## src/rtl/cpld_io_cmd_bank_pkg.sv

```systemverilog
// Shared IO CPLD address definitions: command opcodes and the command bank base.
// No logic; constants only.
// No flow control.
package cpld_io_cmd_bank_pkg;

    typedef enum logic [1:0] {
        OP_SR  = 2'b00,
        OP_TGL = 2'b01,
        OP_PLS = 2'b10,
        OP_CTL = 2'b11
    } op_e;

    localparam logic [10:0] BANK_BASE_ADDR = 11'h100;
    localparam int          CH_IDX_W       = 5;
    localparam int          TIMER_W        = 8;

endpackage

```

## src/rtl/cpld_io_cmd_bank_if.sv

```systemverilog
// Buffered DSP external-bus strobes and address lines seen by the IO CPLD.
// Combinational wires, no latency.
// No backpressure; the DSP owns the bus timing.
interface cpld_io_cmd_bank_if #(
    parameter int AB_W = 11
);
    logic            re;
    logic            we;
    logic [AB_W-1:0] ab;

    modport master (output re, output we, output ab);
    modport slave  (input  re, input  we, input  ab);
endinterface

```

## src/rtl/strobe_debounce_edge.sv

```systemverilog
// Debounces an active-low strobe over DEB_DEPTH samples and emits a one-cycle fire.
// fire is combinational from the sample register: DEB_DEPTH-1 cycles after the first low sample.
// No backpressure; the strobe must be seen high again before it can re-fire.
module strobe_debounce_edge #(
    parameter int DEB_DEPTH = 2
) (
    input  logic clk,
    input  logic rst_n,
    input  logic strobe_n,
    output logic fire
);

    logic [DEB_DEPTH-1:0] sh_q, sh_d;
    logic                 deb;
    logic                 deb_prev_q, deb_prev_d;

    always_comb begin
        sh_d       = (sh_q << 1) | DEB_DEPTH'(strobe_n);
        deb        = ~|sh_q;
        deb_prev_d = deb;
        fire       = deb & ~deb_prev_q;
    end

    // Samples reset to "high" so a strobe held low across reset still needs the full debounce.
    always_ff @(posedge clk or negedge rst_n) begin
        if (!rst_n) begin
            sh_q       <= '1;
            deb_prev_q <= 1'b0;
        end else begin
            sh_q       <= sh_d;
            deb_prev_q <= deb_prev_d;
        end
    end

endmodule

```

## src/rtl/cpld_io_cmd_bank.sv

```systemverilog
// DSP-bus command register bank: set/clear, toggle, timed pulse and error clear per channel.
// Output changes DEB_DEPTH cycles after the strobe is first sampled low.
// No backpressure; rejected commands only raise the sticky err flag.
module cpld_io_cmd_bank
    import cpld_io_cmd_bank_pkg::*;
#(
    parameter int                NUM_CH    = 16,
    parameter int                AB_W      = 11,
    parameter logic [AB_W-1:0]   BASE_ADDR = AB_W'(BANK_BASE_ADDR),
    parameter int                DEB_DEPTH = 2,
    parameter int                PULSE_LEN = 8,
    parameter logic [NUM_CH-1:0] RESET_VAL = '0
) (
    input  logic                clkDspIn,
    input  logic                dsp_reset,
    cpld_io_cmd_bank_if.slave   bus,
    output logic [NUM_CH-1:0]   ch_out,
    output logic                pulse_busy,
    output logic                err
);

    logic [AB_W-1:0]     ab_buf_q, ab_buf_d;
    logic [NUM_CH-1:0]   ch_out_q, ch_out_d;
    logic                busy_q, busy_d;
    logic                err_q, err_d;
    logic [TIMER_W-1:0]  timer_q, timer_d;
    logic [CH_IDX_W-1:0] owner_q, owner_d;

    logic                wr_fire, rd_fire;
    logic                hit, ch_ok, own_hit, err_set, err_clr;
    logic [CH_IDX_W-1:0] ch;
    op_e                 op;
    logic [NUM_CH-1:0]   sel_mask, own_mask;

    strobe_debounce_edge #(.DEB_DEPTH(DEB_DEPTH)) u_deb_we (
        .clk      (clkDspIn),
        .rst_n    (dsp_reset),
        .strobe_n (bus.we),
        .fire     (wr_fire)
    );

    strobe_debounce_edge #(.DEB_DEPTH(DEB_DEPTH)) u_deb_re (
        .clk      (clkDspIn),
        .rst_n    (dsp_reset),
        .strobe_n (bus.re),
        .fire     (rd_fire)
    );

    always_comb begin
        ab_buf_d = bus.ab;
        hit      = ab_buf_q[AB_W-1:7] == BASE_ADDR[AB_W-1:7];
        ch       = ab_buf_q[6:2];
        op       = op_e'(ab_buf_q[1:0]);
        ch_ok    = {1'b0, ch} < 6'(NUM_CH);
        own_hit  = busy_q && (owner_q == ch);
        for (int i = 0; i < NUM_CH; i++) begin
            sel_mask[i] = (ch == CH_IDX_W'(i));
            own_mask[i] = (owner_q == CH_IDX_W'(i));
        end
    end

    always_comb begin
        ch_out_d = ch_out_q;
        busy_d   = busy_q;
        timer_d  = timer_q;
        owner_d  = owner_q;
        err_set  = 1'b0;
        err_clr  = 1'b0;

        if (busy_q) begin
            if (timer_q == '0) begin
                ch_out_d = ch_out_d & ~own_mask;
                busy_d   = 1'b0;
            end else begin
                timer_d = timer_q - 1'b1;
            end
        end

        // Commands are evaluated after the timer so they win in the expiry cycle.
        if (hit && (wr_fire || rd_fire)) begin
            if ((wr_fire && rd_fire) || !ch_ok) begin
                err_set = 1'b1;
            end else if (wr_fire) begin
                case (op)
                    OP_SR: begin
                        if (own_hit) busy_d = 1'b0;
                        ch_out_d = ch_out_d | sel_mask;
                    end
                    OP_TGL: begin
                        if (own_hit) busy_d = 1'b0;
                        ch_out_d = (ch_out_d & ~sel_mask) | (~ch_out_q & sel_mask);
                    end
                    OP_PLS: begin
                        if (busy_q && !own_hit) begin
                            err_set = 1'b1;
                        end else begin
                            ch_out_d = ch_out_d | sel_mask;
                            timer_d  = TIMER_W'(PULSE_LEN - 1);
                            busy_d   = 1'b1;
                            owner_d  = ch;
                        end
                    end
                    default: ;
                endcase
            end else begin
                case (op)
                    OP_SR, OP_PLS: begin
                        if (own_hit) busy_d = 1'b0;
                        ch_out_d = ch_out_d & ~sel_mask;
                    end
                    OP_CTL:  err_clr = 1'b1;
                    default: ;
                endcase
            end
        end

        err_d = err_set ? 1'b1 : (err_clr ? 1'b0 : err_q);
    end

    always_ff @(posedge clkDspIn or negedge dsp_reset) begin
        if (!dsp_reset) begin
            ab_buf_q <= '0;
            ch_out_q <= RESET_VAL;
            busy_q   <= 1'b0;
            err_q    <= 1'b0;
            timer_q  <= '0;
            owner_q  <= '0;
        end else begin
            ab_buf_q <= ab_buf_d;
            ch_out_q <= ch_out_d;
            busy_q   <= busy_d;
            err_q    <= err_d;
            timer_q  <= timer_d;
            owner_q  <= owner_d;
        end
    end

    assign ch_out     = ch_out_q;
    assign pulse_busy = busy_q;
    assign err        = err_q;

endmodule

```

## src/flat_wrapper.sv

```systemverilog
// flat-port wrapper written by rule: the top's interface ports become plain ports
module cpld_io_cmd_bank_flat import cpld_io_cmd_bank_pkg::*;
#(
    parameter int                NUM_CH    = 16,
    parameter int                AB_W      = 11,
    parameter logic [AB_W-1:0]   BASE_ADDR = AB_W'(BANK_BASE_ADDR),
    parameter int                DEB_DEPTH = 2,
    parameter int                PULSE_LEN = 8,
    parameter logic [NUM_CH-1:0] RESET_VAL = '0
)
  (clkDspIn, dsp_reset, ch_out, pulse_busy, err, bus_re, bus_we, bus_ab);
  cpld_io_cmd_bank_if #(.AB_W(AB_W)) bus_i ();
  input  logic clkDspIn;
  input  logic dsp_reset;
  output logic [NUM_CH-1:0] ch_out;
  output logic pulse_busy;
  output logic err;
  input wire logic [$bits(bus_i.re)-1:0] bus_re;
  input wire logic [$bits(bus_i.we)-1:0] bus_we;
  input wire logic [$bits(bus_i.ab)-1:0] bus_ab;
  assign bus_i.re = bus_re;
  assign bus_i.we = bus_we;
  assign bus_i.ab = bus_ab;
  cpld_io_cmd_bank #(.NUM_CH(NUM_CH), .AB_W(AB_W), .BASE_ADDR(BASE_ADDR), .DEB_DEPTH(DEB_DEPTH), .PULSE_LEN(PULSE_LEN), .RESET_VAL(RESET_VAL)) u_core (.clkDspIn(clkDspIn), .dsp_reset(dsp_reset), .bus(bus_i), .ch_out(ch_out), .pulse_busy(pulse_busy), .err(err));
endmodule
```

## config.mk

```make
export PLATFORM = ihp-sg13g2
export DESIGN_NAME = cpld_io_cmd_bank_flat
export DESIGN_NICKNAME = d
export VERILOG_FILES = /design/src/rtl/cpld_io_cmd_bank_pkg.sv /design/src/rtl/cpld_io_cmd_bank_if.sv /design/src/rtl/strobe_debounce_edge.sv /design/src/rtl/cpld_io_cmd_bank.sv /design/src/flat_wrapper.sv
export SDC_FILE = /design/constraint.sdc
export NUM_CORES = 1
export LEC_CHECK = 0
export ABC_AREA = 1
export BUFFER_PORTS_ARGS = -buffer_cell sg13g2_buf_1
export CAP_MARGIN = 20
export CORE_MARGIN = 17
export CORE_UTILIZATION = 57
export DETAILED_ROUTE_END_ITERATION = 10
export PLACE_DENSITY = 0.93
export SYNTH_ARGS = -nofsm -noshare
export SYNTH_HDL_FRONTEND = slang
export SYNTH_HIERARCHICAL = 1
export SYNTH_SLANG_ARGS = --single-unit
```

## constraint.sdc

```tcl
create_clock -name clkDspIn -period 3.2 [get_ports clkDspIn]
set_clock_uncertainty 0.15 [all_clocks]
set_input_delay 0.8 -clock clkDspIn [delete_from_list [all_inputs] [get_ports clkDspIn]]
set_output_delay 0.8 -clock clkDspIn [all_outputs]
set_load 0.05 [all_outputs]
```

==> results of run 1 <==
[metal layers]
metal / global-route usage / share of wire / up-vias
Metal4: 0.000969 / 0.077 / 3
Metal3: 0.119 / 0.43 / 130
Metal5: 0 / 0.0024 / -
Metal1: - / - / 1085
Metal2: 0.193 / 0.49 / 942
[sequential cells by signal, indices dropped and copies added (netlist names)]
register                    count
u_core/u_deb_we/sh_q            2
u_core/timer_q                  8
u_core/u_deb_re/deb_prev_q      1
u_core/pulse_busy               1
u_core/ch_out                  16
u_core/u_deb_we/deb_prev_q      1
u_core/err                      1
u_core/u_deb_re/sh_q            2
u_core/owner_q                  5
u_core/ab_buf_q                11
[critical path: cells and delay by family, from the launching register on]
family | cells | cell delay (ns)
AND/OR/NAND/NOR | 9 | 1.09
AO/OA/AOI/OAI | 1 | 0.08
flip-flops | 1 | 0.19
buffers and inverters | 1 | 0.17
[metrics by stage]
stage           util  instance area [sq um]  setup slack (ns)  total power, W  std cells
6_report       0.662                   4790              1.39         0.00111        340
5_1_grt        0.662                   4790              1.16         0.00115        340
4_1_cts        0.662                   4790              1.41         0.00112        340
3_5_place_dp   0.644                   4660              1.22        0.000895        331
3_3_place_gp   0.644                   4660              1.31        0.000892        331
2_1_floorplan      -                   4370              1.88        0.000872        289
[synthesized netlist by cell type]
master	n
buf_4	2
xor2_1	2
nand2_2	5
nand2b_1	5
buf_2	2
a21oi_1	38
and2_1	1
and3_1	1
inv_1	41
nor3_1	6
nor2b_1	3
nor4_1	3
a21o_1	3
nand2_1	40
o21ai_1	23
nor3_2	3
xnor2_1	4
nor2b_2	2
dfrbpq_1	48
buf_1	1
nor2_1	25
nand3_1	27
inv_2	3
nor2_2	1
[final cells by class]
type / count / share of cell area
clock buffers: 9 / 0.0273
flip-flops and latches: 48 / 0.491
multi-input cells: 192 / 0.359
repair buffers: 47 / 0.0716
inverters: 44 / 0.0512
[power breakdown]
part           switching, W  internal [W]   total, W
combinational     0.0000374     0.0000172  0.0000547
sequential       0.00000847      0.000823   0.000832
clock              0.000119      0.000103   0.000222
[cells by family (layout without fill, tap and decap cells)]
family / after synthesis / count (layout) / synth area share
buf+inv: 49 / 100 / 0.0686
flops: 48 / 48 / 0.538
simple gates: 122 / 122 / 0.238
compound gates: 64 / 64 / 0.135
xor+xnor: 6 / 6 / 0.0199
[path summary, 6_finish.rpt]
check / startpoint / endpoint / slack, ns
setup / recovery: u_core/u_deb_we/sh_q[0] / u_core/ch_out[5] / 1.39
hold / removal: u_core/u_deb_we/sh_q[0] / u_core/u_deb_we/sh_q[1] / 0.07
setup reg to reg: u_core/u_deb_we/sh_q[0] / u_core/ch_out[5] / 1.39
hold reg to reg: u_core/u_deb_we/sh_q[0] / u_core/u_deb_we/sh_q[1] / 0.07
max in group asynchronous: dsp_reset / u_core/ch_out[14] / 1.46
min in group asynchronous: dsp_reset / u_core/ab_buf_q[9] / 0.71
==> impl_metrics.json, run 1 <==
{
  "yosys.area.top_type_share": 0.538,
  "wl_metal2_mm": 3.72,
  "max_slew_margin": 0.875,
  "areaGrowthSynthToFinish_pct": 9.60,
  "cp_common_cell": "nand2_2",
  "status": "finished clean",
  "rows": 22,
  "setup_violations": 0,
  "period_minus_slack_ns": 1.81,
  "regArea_sq_um": 2350,
  "fp.dieH_um": 122,
  "cts_made_buffers": 9,
  "start_util": 0.604,
  "route.metal3.wl_mm": 3.24,
  "crit_path_end_kind": "register",
  "rsz0062_at_grt": "false",
  "multi_input_area_sq_um": 1720,
  "worst_ep_required_time_ns": 3.15,
  "cp-start-kind": "register",
  "wl_mm": 7.56,
  "ys_top_cells_by_area": "dfrbpq_1 (54%), a21oi_1 (7.9%), nand2_1 (6.6%)",
  "final_nets": 357,
  "clock_path_buffers": 2,
  "antenna_found_initial": 0,
  "ctsHoldBuffers": 0,
  "synthesis.nets": 304,
  "drv_slew": 0,
  "drv_fanout": 0,
  "final.fill_count": 351,
  "core_area_sq_um": 7220,
  "gp_congestion": 0.475,
  "holdPathStages": 0,
  "cts_tree": "built",
  "p_leak_nw": 174,
  "syn_avg_cell_area_sq_um": 15.1,
  "peakVddDrop_mv": 2.68,
  "worstRegToRegCells": 11,
  "path_cells": "nand2_2 -> nor2b_2 -> nor2_1 -> nor3_2 -> nand2_2 -> nor3_2 -> nand3_1 -> nand2_2 -> buf_1 -> nand2_1 -> a21oi_1",
  "timing.fmax_mhz": 554,
  "cp_max_fo": 8,
  "drc": 0,
  "hp-class": "reg2reg",
  "cts_max_level": 3,
  "cap_viol_max_count": 0,
  "postCtsResizedCells": 0,
  "die_w_um": 122,
  "cts.clk_slew.worst_paths_ns": 0.04,
  "vias": 2160,
  "syn_area_sq_um": 4370,
  "io_buffers": 32,
  "first_pass_iters": 4,
  "ys_seq_area_frac": 0.538,
  "grt_max_degree": 9,
  "layout_commonest_cell": "dfrbpq_1",
  "yosys_warnings": 6,
  "root_buffer": "buf_4",
  "whs_ns": 0.0670,
  "detail-route-antenna-nets": 0,
  "yosysUniqueCellTypes": 24,
  "nWellTaps": 0,
  "cp.arrival_ns": 1.76,
  "drtIter0Drc": 98,
  "slowest_delay_ns": 0.32,
  "drive_gt1_frac": 0.0706,
  "setup_tns_ns": 0,
  "dieArea_sq_um": 14800,
  "crit_type": "reg2reg",
  "synth_top_cell_by_area": "dfrbpq_1",
  "wl_metal4_um": 582,
  "grt_pass1_wl_mm": 12.4,
  "viasPerCell": 6.35,
  "hold_viol_final": 0,
  "diodes": 0,
  "grt_pass1_vias": 2069,
  "post-dp-hpwl_mm": 5.80,
  "cts.sinks": 48,
  "powerDensity_nw_per_um2": 232,
  "syn_inst": 289,
  "tightest_slew_ns": 0.313,
  "cp_slowest_cell": "nand3_1",
  "grt_usage": 0.0759,
  "worstSkewPairLatency_ns": 0.23,
  "io_pins": 33,
  "wire_per_inst_um": 22.2,
  "fin_crit_sh": 0.564,
  "postCtsSetupBuffers": 0,
  "final_cell_mix": "dfrbpq_1 (48), buf_1 (46), inv_1 (41), nand2_1 (40), a21oi_1 (38)",
  "grt_overflow": 0,
  "ys_ff_latch": 48
}
Power figures use the tool's default switching activity.
==> inputs of run 2 (changes only) <==
clock period = 1.8 ns   (was 3.2 ns; I/O delays follow)
==> run 2 against run 1 <==
  * Maximum frequency rose by 10%
  * Routed wire length shrank 2.8%
  * Critical endpoint is now u_core/owner_q[3]
  * Largest power group unchanged
  * Sequential share of layout area down 0.26 points
  * Count of clock-buffer cells in the layout did not move
  * Non-clock buffer count increased by 2
  * Critical path depth stayed put
==> impl_metrics.json, run 2 (synthesis gave the netlist of run 1 again) <==
{
  "setup_tns_ns": 0,
  "final_cell_mix": "dfrbpq_1 (48), buf_1 (45), inv_1 (41), nand2_1 (40), a21oi_1 (38)",
  "wl_metal2_mm": 3.81,
  "grt_max_degree": 9,
  "gp_congestion": 0.483,
  "antenna_found_initial": 0,
  "timing.fmax_mhz": 611,
  "worstRegToRegCells": 11,
  "vias": 2106,
  "hp-class": "reg2reg",
  "cp_slowest_cell": "dfrbpq_1",
  "layout_commonest_cell": "dfrbpq_1",
  "whs_ns": 0.0686,
  "cts_made_buffers": 9,
  "nWellTaps": 0,
  "io_buffers": 32,
  "postCtsResizedCells": 0,
  "period_minus_slack_ns": 1.64,
  "die_w_um": 122,
  "wl_metal4_um": 406,
  "hold_viol_final": 0,
  "p_leak_nw": 172,
  "worstSkewPairLatency_ns": 0.23,
  "drc": 0,
  "grt_overflow": 0,
  "grt_pass1_wl_mm": 11.9,
  "crit_type": "reg2reg",
  "grt_usage": 0.0723,
  "place_ws_ns": 0.203,
  "rsz0062_at_grt": "false",
  "slowest_delay_ns": 0.19,
  "cp-start-kind": "register",
  "cap_viol_max_count": 0,
  "setup_violations": 0,
  "fin_crit_sh": 0.909,
  "viasPerCell": 6.16,
  "grt_pass1_vias": 2020,
  "powerDensity_nw_per_um2": 410,
  "drv_fanout": 0,
  "drive_gt1_frac": 0.0789,
  "core_area_sq_um": 7220,
  "max_slew_margin": 0.874,
  "final_nets": 359,
  "post-route-util": 0.666,
  "route.metal3.wl_mm": 3.12,
  "worst_ep_required_time_ns": 1.76,
  "cts.clk_slew.worst_paths_ns": 0.05,
  "cts_tree": "built",
  "cts.sinks": 48,
  "rows": 22,
  "diodes": 0,
  "post-dp-hpwl_mm": 5.76,
  "status": "finished clean",
  "io_pins": 33,
  "cts_max_level": 3,
  "areaGrowthSynthToFinish_pct": 10.2,
  "path_cells": "nand2_2 -> nor2b_2 -> nor2_1 -> nor3_2 -> nand2_2 -> nor3_2 -> nand3_1 -> buf_1 -> buf_1 -> nor2_1 -> a21oi_1",
  "start_util": 0.604,
  "drtIter0Drc": 117,
  "place_inst": 333,
  "cp.arrival_ns": 1.59,
  "holdPathStages": 0,
  "fin_cells": 342,
  "cp_max_fo": 8,
  "wl_mm": 7.35,
  "wire_per_inst_um": 21.5,
  "crit_path_end_kind": "register",
  "peakVddDrop_mv": 3.70,
  "first_pass_iters": 4,
  "fin_ws_ns": 0.164,
  "ctsHoldBuffers": 0,
  "fp.dieH_um": 122,
  "root_buffer": "buf_4",
  "clock_path_buffers": 2,
  "largest_register_ff_count": 16,
  "dieArea_sq_um": 14800,
  "tightest_slew_ns": 0.315,
  "postCtsSetupBuffers": 0,
  "detail-route-antenna-nets": 0,
  "drv_slew": 0
}
run 2: cell types whose count changed in the layout (fill, tap and decap cells not counted):
cell and delta:
buf_2 +2, buf_1 -1, buf_4 +1
run 2: final timing paths:
path | startpoint | end | slack (ns)
max | u_core/u_deb_we/sh_q[1] | u_core/owner_q[3] | 0.16
min | u_core/u_deb_we/sh_q[0] | u_core/u_deb_we/sh_q[1] | 0.07
max reg2reg | u_core/u_deb_we/sh_q[1] | u_core/owner_q[3] | 0.16
min reg2reg | u_core/u_deb_we/sh_q[0] | u_core/u_deb_we/sh_q[1] | 0.07
max in group asynchronous | dsp_reset | u_core/ch_out[14] | 0.76
min in group asynchronous | dsp_reset | u_core/u_deb_re/sh_q[1] | 0.40
run 2: cell type report:
cell class	count	area, sq um
clock buffer	9	131
fill	356	2410
inverter	44	245
multi-input combinational	192	1720
sequential	48	2350
timing repair buffer	49	368
run 2: critical path, delay by kind of cell (launching register included):
kind                   cells  cell delay [ns]
AND/OR/NAND/NOR            8             0.85
buffers and inverters      2             0.28
flip-flops                 1             0.19
AO/OA/AOI/OAI              1             0.05
run 2: metrics by stage:
step,power [W],cell area (sq um)
floorplan,0.00155,4370
global placement,0.00159,4680
detailed placement,0.00159,4680
CTS,0.00198,4810
global route,0.00203,4810
finish,0.00197,4810
run 2: where the power goes:
group / total [W] / internal (W) / switching, W
sequential: 0.00148 / 0.00146 / 0.0000143
combinational: 0.0000978 / 0.0000322 / 0.0000656
clock: 0.000398 / 0.000184 / 0.000214
total: 0.00197 / 0.00168 / 0.000294
run 2: metal layers:
| metal | part of all wire | vias up | GRT usage |
|---|---|---|---|
| Metal3 | 0.42 | 92 | 0.109 |
| Metal2 | 0.52 | 923 | 0.187 |
| Metal4 | 0.055 | 4 | 0.00291 |
| Metal1 | - | 1087 | - |
| Metal5 | 0.0020 | - | 0 |
==> inputs of run 3 (changes only) <==
MAX_ROUTING_LAYER = Metal4   (was not set)
==> run 3 against run 2 <==
  * Routed wire length up 0.29%
  * Critical path type unchanged
  * Maximum frequency is 0.36% lower
  * Highest routed layer is now Metal4
  * Largest cell class unchanged
  * Clock power is essentially flat
==> impl_metrics.json, run 3 (synthesis gave the netlist of run 1 again) <==
{
  "post-dp-hpwl_mm": 5.76,
  "cp.arrival_ns": 1.59,
  "wl_mm": 7.37,
  "status": "finished clean",
  "viasPerCell": 6.18,
  "timing.fmax_mhz": 609,
  "cts_max_level": 3,
  "ctsHoldBuffers": 0,
  "diodes": 0,
  "powerDensity_nw_per_um2": 410,
  "period_minus_slack_ns": 1.64,
  "postCtsResizedCells": 0,
  "drv_slew": 0,
  "hp-class": "reg2reg",
  "clock_path_buffers": 2,
  "io_buffers": 32,
  "io_pins": 33,
  "fin_crit_sh": 0.912,
  "crit_type": "reg2reg",
  "hold_viol_final": 0,
  "final_cell_mix": "dfrbpq_1 (48), buf_1 (45), inv_1 (41), nand2_1 (40), a21oi_1 (38)",
  "worstSkewPairLatency_ns": 0.23,
  "grt_pass1_wl_mm": 11.9,
  "p_leak_nw": 172,
  "dieArea_sq_um": 14800,
  "grt_usage": 0.100,
  "grt_pass1_vias": 2032,
  "cts.clk_slew.worst_paths_ns": 0.05,
  "cts_tree": "built",
  "rows": 22,
  "areaGrowthSynthToFinish_pct": 10.2,
  "worst_ep_required_time_ns": 1.75,
  "drv_fanout": 0,
  "gp_congestion": 0.597,
  "core_area_sq_um": 7220,
  "wire_per_inst_um": 21.5,
  "grt_max_degree": 9,
  "peakVddDrop_mv": 3.66,
  "die_w_um": 122,
  "cts_made_buffers": 9,
  "max_slew_margin": 0.873,
  "grt_overflow": 0,
  "cap_viol_max_count": 0,
  "reg2reg_slack_ns": 0.16,
  "antenna_found_initial": 0,
  "final_nets": 359,
  "drtIter0Drc": 140,
  "fp.dieH_um": 122,
  "setup_violations": 0,
  "fin_area_sq_um": 4810,
  "root_buffer": "buf_4",
  "start_util": 0.604,
  "largest_register_ff_count": 16,
  "dpl_cell_area_sq_um": 4680,
  "tightest_slew_ns": 0.318,
  "cp-start-kind": "register",
  "layout_commonest_cell": "dfrbpq_1",
  "cp_max_fo": 8,
  "first_pass_iters": 4,
  "rsz0062_at_grt": "false",
  "crit_path_end_kind": "register",
  "setup_tns_ns": 0,
  "nWellTaps": 0,
  "cts.sinks": 48,
  "drive_gt1_frac": 0.0789,
  "detail-route-antenna-nets": 0,
  "vias": 2113,
  "drc": 0,
  "postCtsSetupBuffers": 0
}
[run 3: worst paths after layout]
path,startpoint,endpoint,cells after the start
min in group asynchronous,dsp_reset,u_core/u_deb_re/sh_q[1],1
worst min-delay path,u_core/u_deb_we/sh_q[0],u_core/u_deb_we/sh_q[1],0
worst max register to register,u_core/u_deb_we/sh_q[1],u_core/owner_q[3],11
worst max-delay path,u_core/u_deb_we/sh_q[1],u_core/owner_q[3],11
max in group asynchronous,dsp_reset,u_core/ch_out[14],3
worst min register to register,u_core/u_deb_we/sh_q[0],u_core/u_deb_we/sh_q[1],0
[run 3: critical path, stage by stage (launching register included)]
cell and delay (ns):
dfrbpq_1 0.19, nand2_2 0.07, nor2b_2 0.10, nor2_1 0.08
nor3_2 0.08, nand2_2 0.08, nor3_2 0.19, nand3_1 0.16
buf_1 0.13, buf_1 0.15, nor2_1 0.09, a21oi_1 0.05
[run 3: routing by layer]
| metal | wire, um | track usage |
|---|---|---|
| Metal2 | 3720 | 0.187 |
| Metal3 | 3190 | 0.109 |
| Metal4 | 459 | 0.00291 |
| Metal5 | 0 | - |
[run 3: layout make-up]
cell class / count / area (sq um)
sequential: 48 / 2350
timing repair buffer: 49 / 368
fill: 356 / 2410
multi-input combinational: 192 / 1720
inverter: 44 / 245
clock buffer: 9 / 131
[run 3: report_power, final]
part / internal (W) / switching, W / total, W
Sequential: 0.00146 / 0.0000144 / 0.00148
Combinational: 0.0000322 / 0.0000660 / 0.0000982
Clock: 0.000184 / 0.000213 / 0.000396
[run 3: through the flow]
step	util	worst slack, ns	std cells	hold WS, ns	power [W]
global placement	0.648	0.338	333	0.0578	0.00159
global route	0.666	0.0432	342	0.0780	0.00203
finish	0.666	0.158	342	0.0688	0.00197
floorplan	-	0.483	289	0.0520	0.00155
detailed placement	0.648	0.203	333	0.0611	0.00159
CTS	0.666	0.192	342	0.0725	0.00198
